===== src/rtl/adc_sample_averager.sv =====
// Block averager for flash-converter codes: sums 2^LOG2_N accepted samples and emits sum >> LOG2_N.
// Optional macro ADC_AVG_ROUND_EN selects round-half-up instead of truncation.
module adc_sample_averager #(
    parameter int DATA_W = 8,
    parameter int LOG2_N = 3
) (
    input  logic              clk,
    input  logic              rst_n,
    input  logic              sample_en,
    input  logic [DATA_W-1:0] dig_in,
    input  logic              out_ready,
    output logic [DATA_W-1:0] avg_out,
    output logic              avg_valid,
    output logic              overrun
);

    localparam int ACC_W = DATA_W + LOG2_N;
    localparam logic [LOG2_N-1:0] CNT_ONE = LOG2_N'(1);

    typedef enum logic {
        EMPTY = 1'b0,
        FULL  = 1'b1
    } state_t;

    state_t              r_state;
    state_t              w_state_nxt;
    logic [ACC_W-1:0]    r_acc;
    logic [LOG2_N-1:0]   r_cnt;
    logic [ACC_W-1:0]    w_sum;
    logic                w_done;
    logic [DATA_W-1:0]   w_result;
    logic                w_load;
    logic                w_set_ovr;

    assign w_sum  = r_acc + {{LOG2_N{1'b0}}, dig_in};
    assign w_done = sample_en && (r_cnt == '1);

`ifdef ADC_AVG_ROUND_EN
    localparam logic [ACC_W-1:0] HALF = ACC_W'(1) << (LOG2_N - 1);
    // sum + half stays below 2^ACC_W because the largest sum is N*(2^DATA_W-1)
    logic [ACC_W-1:0] w_rnd;
    assign w_rnd    = w_sum + HALF;
    assign w_result = DATA_W'(w_rnd >> LOG2_N);
`else
    assign w_result = DATA_W'(w_sum >> LOG2_N);
`endif

    always_ff @(posedge clk or negedge rst_n) begin
        if (!rst_n) begin
            r_acc <= '0;
            r_cnt <= '0;
        end else if (sample_en) begin
            r_acc <= w_done ? '0 : w_sum;
            r_cnt <= r_cnt + CNT_ONE;
        end
    end

    always_comb begin
        w_state_nxt = r_state;
        w_load      = 1'b0;
        w_set_ovr   = 1'b0;
        case (r_state)
            EMPTY: begin
                if (w_done) begin
                    w_load      = 1'b1;
                    w_state_nxt = FULL;
                end
            end
            FULL: begin
                if (w_done) begin
                    if (out_ready) w_load    = 1'b1;
                    else           w_set_ovr = 1'b1;
                end else if (out_ready) begin
                    w_state_nxt = EMPTY;
                end
            end
            default: w_state_nxt = EMPTY;
        endcase
    end

    always_ff @(posedge clk or negedge rst_n) begin
        if (!rst_n) begin
            r_state <= EMPTY;
            avg_out <= '0;
            overrun <= 1'b0;
        end else begin
            r_state <= w_state_nxt;
            if (w_load) avg_out <= w_result;
            if (w_set_ovr) overrun <= 1'b1;
        end
    end

    assign avg_valid = (r_state == FULL);

endmodule


===== config.mk =====
export PLATFORM = asap7
export DESIGN_NAME = adc_sample_averager
export DESIGN_NICKNAME = d
export VERILOG_FILES = /design/src/rtl/adc_sample_averager.sv
export SDC_FILE = /design/constraint.sdc
export NUM_CORES = 1
export LEC_CHECK = 0
export ABC_AREA = 1
export ABC_CLOCK_PERIOD_IN_PS = 245
export BUFFER_PORTS_ARGS = -buffer_cell BUFx2_ASAP7_75t_R
export CAP_MARGIN = 20
export CORE_MARGIN = 1.5
export CORE_UTILIZATION = 45
export CORNER = BC
export CTS_BUF_LIST = BUFx2_ASAP7_75t_R BUFx4_ASAP7_75t_R BUFx8_ASAP7_75t_R
export DETAILED_ROUTE_END_ITERATION = 10
export GPL_TIMING_DRIVEN = 0
export PLACE_DENSITY_LB_ADDON = 0.12
export SYNTH_ARGS = -nofsm -noshare
export SYNTH_HDL_FRONTEND = slang
export SYNTH_SLANG_ARGS = --single-unit

===== constraint.sdc =====
# times in ps, capacitances in fF
create_clock -name clk -period 245 [get_ports clk]
set_clock_uncertainty 15 [all_clocks]
set_input_delay 49 -clock clk [delete_from_list [all_inputs] [get_ports clk]]
set_output_delay 49 -clock clk [all_outputs]
set_load 0.5 [all_outputs]

==> results of run 1 <==
[path summary, 6_finish.rpt]
kind,startpoint,end,slack [ps],cells past startpoint
max in group asynchronous,rst_n,r_acc[8],177,2
hold / removal,rst_n,r_acc[5],9,2
setup reg to reg,r_acc[1],r_acc[8],19,8
min in group clk,out_ready,avg_valid,11,3
setup / recovery,r_acc[1],r_acc[8],19,8
hold reg to reg,r_acc[6],r_acc[6],31,1
[per-layer routing]
metal / vias to the layer above / track usage, %
M6: 0 / 0
M1: 617 / -
M4: 16 / 1.33
M3: 51 / 9.45
M7: - / 0
M5: 0 / 1.49
M2: 843 / 10.2
[cell families (layout without fill, tap and decap cells)]
| kind of cell | after synthesis | in the layout | synth area share, % |
|---|---|---|---|
| other | 1 | 24 | 0.179 |
| AND/OR/NAND/NOR | 56 | 56 | 22.4 |
| XOR/XNOR | 17 | 17 | 11.2 |
| AO/OA/AOI/OAI | 40 | 40 | 18.8 |
| buffers and inverters | 40 | 66 | 9.37 |
| adder cells (fa/ha/maj) | 1 | 1 | 0.836 |
| flip-flops | 24 | 24 | 37.3 |
[where the power goes]
part           switching [mW]  internal [mW]
Sequential             0.0595          0.254
Clock                  0.0486         0.0193
Combinational           0.304          0.280
[registers in the layout, summed over array words and instances, names as in the netlist]
signal and cells:
overrun 1, avg_out 8, r_acc 11, avg_valid 1, r_cnt 3
[per-stage QoR]
step,hold slack (ps),util [%],power [mW]
global placement,29.4,55.1,0.899
global route,9.49,55.9,1.00
CTS,2.92,55.8,0.975
floorplan,17.1,-,0.819
detailed placement,29.9,55.1,0.907
finish,8.99,55.9,0.966
[layout make-up]
class | count | share of cell area, %
Buffer | 3 | 1.92
Clock buffer | 3 | 0.758
Clock inverter | 1 | 0.253
Inverter | 37 | 6.02
Multi-Input combinational cell | 114 | 45.0
Sequential cell | 24 | 31.5
Tap cell | 52 | 5.26
Tie cell | 24 | 3.64
Timing Repair Buffer | 22 | 5.56
[placed cells by master (no fill, tap or decap)]
cell	synthesis	routed
BUFx6f	2	2
NAND3x1	2	2
AO22x1	3	3
BUFx2	0	25
OR2x4	1	1
AND2x4	1	1
DFFASRHQNx1	24	24
INVx1	35	35
FAx1	1	1
INVx3	0	1
INVx2	1	1
NOR2x2	3	3
NOR3x1	1	1
INVx8	1	1
BUFx12f	1	1
TIEHIx1	1	24
AO21x1	5	5
OAI21x1	13	13
OR2x6	1	1
AO32x1	1	1
AOI21x1	14	14
OA21x2	2	2
XNOR2x2	6	6
NOR2x1	26	26
OAI22x1	2	2
XOR2x2	11	11
AND2x2	1	1
NAND2x1	20	20
==> metrics, run 1 <==
final instance area 28.8 sq um; die width slightly above 10 um; placed wire-length estimate ~320 um; drt total wl 399 um; Post-synth top cells INVx1, NOR2x1, DFFASRHQNx1; grt ovf 0; crit-path max cell delay around 57 ps; Worst slew margin a little under three quarters; Crit Path Max Fanout 4; CP cell instances INVx1, FAx1, NOR2x1, INVx1, OAI21x1, AOI21x1, XOR2x2, OAI21x1; Buf/Inv on CP 2; row count 26; Clk pin slew, worst setup/hold paths 33 ps; area grow syn2layout 18.1%; ANT nets after route 0; CTS Buf Count 3; boundary pin count 22; port bufs 20; Cell Count, Final, Fillers Out 280; Final Hold Viols 0; CTS Buffer Depth 2; DRT iter0 DRCs 8; RSZ-0062 raised after global routing no; Initial Util roughly 47%; post-placement cell count about 270; CTS tree done; highest routed metal layer M5; CP top delay family flip-flops; Final setup viols 0; routed wl M3 slightly below 200 um; Yosys cell types 26; async set-reset flop share out of synthesis 100%; most numerous cell in the Yosys netlist INVx1; clock insertion delay at the later pin of the skew report roughly 38 ps; power per cell area roughly 33000 nW/um^2; first-pass GRT wire length between 600 and 700 um; Clock Sinks 24; Final Critical Period 226 ps; Critical Path Start Type flop; core area about 52 sq um; area share of the largest cell type after synthesis a little under two fifths; die height between 10 and 15 um; Yosys top cell by area DFFASRHQNx1; multi-input logic area around 13 sq um; Warnings, synthesis 1; Gate Count Post-Synth ~180; # diodes 0; Clock Tree Root BUFx2; layout cell share with drive strength beyond 1 25.0%; CP required approximately 250 ps; H-tree levels 1; DP Area 28.4 sq um; WL/cell around 1.4 um; Global Route Usage Sum under 10%; TNS Setup 0 ps; Slew @ Worst Pin between 80 and 90 ps; kind of critical path flop to flop; Slew Viols, Final 0; wl on M2 roughly 170 um; synth top area cells DFFASRHQNx1, NOR2x1, XOR2x2, NAND2x1, AOI21x1; Min-Delay Path Class input port to asynchronous set/reset pin; Worst EP arrival ~230 ps; CP max-delay cell DFFASRHQNx1; Vias/cell 5.45; maximum clock rate about 4400 MHz; fin worst setup slack approximately 19 ps; maximum number of pins on one net before global-route repair 25; Reg area between 9 and 10 sq um; vias in the first global route 1439; hold buffer count at CTS 1; status complete, no violations; total die area roughly 110 sq um; GPL Wtd Cong 0.511; Synth Area per Inst about 0.14 sq um; post-CTS setup buffers 0; fillcell total 278; Setup crit end kind flop; Top FF cell, synth DFFASRHQNx1; Post-route DRC 0; fin nets ~240; post-synthesis sequential area ratio 37.3%; post-CTS resize count 0; Initial DRT Pass Iterations 2; Syn Std Cell Area about 24 sq um; worst slack, placed between 9 and 10 ps; Max-Cap Viols 0; Seq cells post-synth 24; wire length on M4 approximately 16 um; Max VDD drop ~5 mV; routed via count approximately 1500; leakage ~15 nW; period utilisation layout ~92%
Power figures use the tool's default switching activity.
==> run 2, diff against run 1 <==
- PLACE_DENSITY: not set -> 0.66
- PLACE_DENSITY_LB_ADDON: 0.12 -> not set
- REMOVE_ABC_BUFFERS: not set -> 1
- SLEW_MARGIN: not set -> 20
==> metrics, run 2 (synthesis results as in run 1) <==
Setup crit end kind flop; r2r worst-path depth 8; Largest Register r_acc; Min-Delay Path Class input port to asynchronous set/reset pin; Final Critical Period around 220 ps; Final setup viols 0; Worst slew margin between 70% and 80%; routed via count around 1500; total die area between 100 and 150 sq um; Comb pwr share between 50% and 60%; post-CTS setup buffers 0; status complete, no violations; drt total wl ~360 um; DRT iter0 DRCs 32; first-pass GRT wire length between 600 and 700 um; Global Route Usage Sum 4.23%; Cell Count, Final, Fillers Out 276; Worst EP arrival around 230 ps; Post-route DRC 0; Vias/cell around 5.3; most used cell, CP NOR2x1; Max VDD drop roughly 5.4 mV; CTS Buf Count 3; die height between 10 and 15 um; Final Hold Viols 0; clock insertion delay at the later pin of the skew report around 37 ps; row count 26; CP max-delay cell DFFASRHQNx1; Initial DRT Pass Iterations 3; source of the critical timing path r_acc[1]; RSZ-0062 raised after global routing no; R2R Setup Slk 22 ps; Initial Util a little under half; Largest regs r_acc (11), avg_out (8), r_cnt (3); TNS Setup 0 ps; CP cell instances INVx1, FAx1, NOR2x1, NAND3x1, NOR2x1, NOR3x1, NOR2x1, AOI21x1; crit-path max cell delay approximately 57 ps; power per cell area 33500 nW/um^2; hold buffer count at CTS 0; H-tree levels 1; ANT nets after route 0; CP required roughly 250 ps; area grow syn2layout 15.5%; Crit Path Max Fanout 4; period utilisation layout between 90 and 100%; # diodes 0; Max-Cap Viols 0; post-CTS resize count 0; Clk pin slew, worst setup/hold paths about 32 ps; FF-to-FF Start r_acc[1]; CTS Buffer Depth 2; core area 51.6 sq um; reg2reg end avg_out[7]; commonest non-fill, non-tap cell in the layout INVx1; vias in the first global route 1390; maximum number of pins on one net before global-route repair 25; Sw Ratio a little over two fifths; port bufs 21; Slew Viols, Final 0; commonest non-fill, non-tap cells in the layout INVx1, NOR2x1, DFFASRHQNx1, TIEHIx1, BUFx2; Largest register FFs 11; Internal Power about 540 uW; CP Capture Point avg_out[7]; layout cell share with drive strength beyond 1 23.7%; switching power around 400 uW; WL/cell between 1 and 1.5 um; Clock Sinks 24; post-placement cell count around 270; leakage roughly 14 nW; clock share of power a little over 7%; placed wire-length estimate 294 um; fin nets about 240; sequential power share 33.1%; GPL Wtd Cong 0.513; boundary pin count 22; die width 10.4 um; kind of critical path flop to flop; Clock Tree Root BUFx2; maximum clock rate about 4500 MHz; Slew @ Worst Pin around 80 ps; CTS tree done; Critical Path Start Type flop; grt ovf 0
==> run 2: cell count changes in the layout (fill, tap and decap cells not counted), sizes merged <==
| cell | previous run | this run |
|---|---|---|
| BUF | 28 | 24 |
==> run 2: area by class of cell <==
type / instances / area, sq um
multi-input cells: 114 / 13.0
clock inverters: 1 / 0.0729
clock buffers: 3 / 0.219
fillers: 294 / 23.3
well taps: 52 / 1.52
tie cells: 24 / 1.05
repair buffers: 21 / 1.53
flip-flops and latches: 24 / 9.10
inverters: 37 / 1.74
==> run 2: power by group through the flow <==
stage | sequential, mW | clock, mW | combinational (mW)
after floorplan | 0.313 | 0 | 0.494
after global placement | 0.317 | 0 | 0.568
after detailed placement | 0.319 | 0 | 0.570
after CTS | 0.313 | 0.0698 | 0.571
after global routing | 0.318 | 0.0743 | 0.594
final | 0.313 | 0.0680 | 0.565
==> run 2: worst min-delay path by stage <==
| stage | cells after the start | startpoint | slack, ps | to |
|---|---|---|---|---|
| 2_1_floorplan | 0 | rst_n | 17 | avg_out[0] |
| 3_3_place_gp | 1 | r_acc[6] | 30 | r_acc[6] |
| 3_5_place_dp | 1 | r_acc[6] | 30 | r_acc[6] |
| 4_1_cts | 1 | rst_n | 3 | r_acc[5] |
| 5_1_grt | 1 | rst_n | 2 | avg_out[4] |
| 6_report | 1 | rst_n | 3 | avg_out[2] |
==> run 2: worst max-delay path, delay by kind of cell, from the launching register on <==
kind | cells | cell delay [ps]
simple gates | 5 | 83
flops | 1 | 57
fa+ha+maj | 1 | 27
buf+inv | 1 | 16
compound gates | 1 | 10
==> run 2: routing by layer <==
metal  up-vias  global-route usage, %  wire length, um
M1         609                      -                -
M2         776                   9.75              160
M3          53                   8.03              167
M4          16                   1.44               21
M5           0                   1.38               12
M6           0                      0                0
M7           -                      0                0
==> run 2: metrics by stage <==
step	hold WS [ps]	worst slack (ps)	instance area, sq um	power (mW)	util [%]
final	3.01	22.2	28.2	0.945	54.7
after global routing	2.37	13.6	28.2	0.986	54.7
after CTS	3.26	20.8	28.2	0.954	54.7
after detailed placement	30.1	4.21	27.9	0.888	54.2
after global placement	29.9	5.14	27.9	0.886	54.2
after floorplan	17.1	33.9	24.9	0.807	-
==> run 3, diff against run 2 <==
- PLACE_DENSITY: 0.66 -> 0.69
==> metrics, run 3 (synthesis results as in run 1) <==
core area 51.6 sq um; Clk pin slew, worst setup/hold paths 34 ps; total die area approximately 110 sq um; Worst slew margin around three quarters; Crit Path Max Fanout 4; CP Capture Point avg_out[7]; Post-route DRC 0; final instance area 28.2 sq um; placed wire-length estimate slightly above 300 um; clock insertion delay at the later pin of the skew report 38 ps; hold buffer count at CTS 0; r2r worst-path depth 8; layout cell share with drive strength beyond 1 roughly a quarter; Final Critical Period about 220 ps; CP max-delay cell DFFASRHQNx1; Initial Util 47.4%; Min-Delay Path Class input port to asynchronous set/reset pin; fin worst setup slack 20.1 ps; CTS Buf Count 3; Final Hold Viols 0; Internal Power between 500 and 600 uW; Setup crit end kind flop; Sw Ratio between 40% and 50%; TNS Setup 0 ps; worst slack, placed 3.14 ps; Largest regs r_acc (11), avg_out (8), r_cnt (3); Critical Path Start Type flop; Max-Cap Viols 0; post-CTS resize count 0; routed via count ~1500; Slew Viols, Final 0; maximum clock rate about 4400 MHz; Largest Register r_acc; GPL Wtd Cong 0.501; Initial DRT Pass Iterations 2; kind of critical path flop to flop; R2R Setup Slk around 20 ps; switching power a little over 400 uW; Clock Sinks 24; DP Area 27.9 sq um; commonest non-fill, non-tap cells in the layout INVx1, NOR2x1, DFFASRHQNx1, TIEHIx1, BUFx2; row count 26; CP cell instances INVx1, FAx1, NOR2x1, NAND3x1, NOR2x1, NOR3x1, NOR2x1, AOI21x1; vias in the first global route approximately 1500; status complete, no violations; Global Route Usage Sum around 4.7%; source of the critical timing path r_acc[1]; port bufs 21; fin nets roughly 240; most used cell, CP NOR2x1; RSZ-0062 raised after global routing no; Max VDD drop 4.81 mV; crit-path max cell delay approximately 60 ps; # diodes 0; Comb pwr share 59.6%; boundary pin count 22; CP required 255 ps; commonest non-fill, non-tap cell in the layout INVx1; Final setup viols 0; post-CTS setup buffers 0; fillcell total just over 300; Clock Tree Root BUFx2; Worst EP arrival between 200 and 250 ps; period utilisation layout just over 90%; clock share of power 7.4%; drt total wl between 300 and 400 um; die height between 10 and 15 um; Vias/cell between 5 and 6; ANT nets after route 0; power per cell area between 30000 and 40000 nW/um^2; H-tree levels 1; grt ovf 0; FF-to-FF Start r_acc[1]; CTS tree done; maximum number of pins on one net before global-route repair 25; Hold Slack 0.730 ps; CTS Buffer Depth 2; first-pass GRT wire length between 600 and 700 um; Largest register FFs 11; die width just over 10 um; reg2reg end avg_out[7]; DRT iter0 DRCs 23; area grow syn2layout 15.5%; Slew @ Worst Pin slightly below 80 ps; WL/cell between 1 and 1.5 um; leakage 13.9 nW; sequential power share between 30 and 40%
## run 3: cell counts in the layout (fill, tap and decap cells not counted)
Identical to the previous run, type by type.
## run 3: area by class of cell
cell class                      instances  area [sq um]  area share (%)
Tie cell                               24          1.05            3.72
Timing Repair Buffer                   21          1.53            5.43
Sequential cell                        24          9.10            32.2
Tap cell                               52          1.52            5.37
Inverter                               37          1.74            6.15
Clock inverter                          1        0.0729           0.258
Clock buffer                            3         0.219           0.775
Multi-Input combinational cell        114          13.0            46.0
## run 3: worst min path at each step
| stage | start | endpoint | slack [ps] | cells past startpoint |
|---|---|---|---|---|
| global placement | r_acc[6] | r_acc[6] | 29 | 1 |
| finish | rst_n | r_acc[5] | 0.7 | 1 |
| detailed placement | r_acc[6] | r_acc[6] | 29 | 1 |
| global route | rst_n | r_acc[5] | 0.5 | 1 |
| floorplan | rst_n | avg_out[0] | 17 | 0 |
| CTS | rst_n | r_acc[5] | 2 | 1 |
## run 3: routing by layer
layer  vias to the layer above  GRT usage, %  wire length (um)
M4                          14          1.55                25
M1                         609             -                 -
M3                          60          8.85               177
M6                           0             0                 0
M5                           0          1.53                13
M7                           -             0                 0
M2                         834          11.0               168
## run 3: through the flow
| stage | cells | util [%] | power (mW) |
|---|---|---|---|
| 2_1_floorplan | 199 | - | 0.807 |
| 3_3_place_gp | 272 | 54.2 | 0.885 |
| 3_5_place_dp | 272 | 54.2 | 0.890 |
| 4_1_cts | 276 | 54.7 | 0.958 |
| 5_1_grt | 276 | 54.7 | 0.995 |
| 6_report | 276 | 54.7 | 0.952 |
## run 3: power groups by stage
stage	clock, mW	combinational, mW	sequential [mW]
floorplan	0	0.494	0.313
global placement	0	0.568	0.317
detailed placement	0	0.571	0.319
CTS	0.0706	0.573	0.314
global route	0.0776	0.598	0.319
finish	0.0708	0.567	0.313
## run 3: critical path: cells and delay by family, from the launching register on
family	cells	cell delay [ps]
adder cells (fa/ha/maj)	1	27
buffers and inverters	1	16
AO/OA/AOI/OAI	1	10
AND/OR/NAND/NOR	5	83
flip-flops	1	59
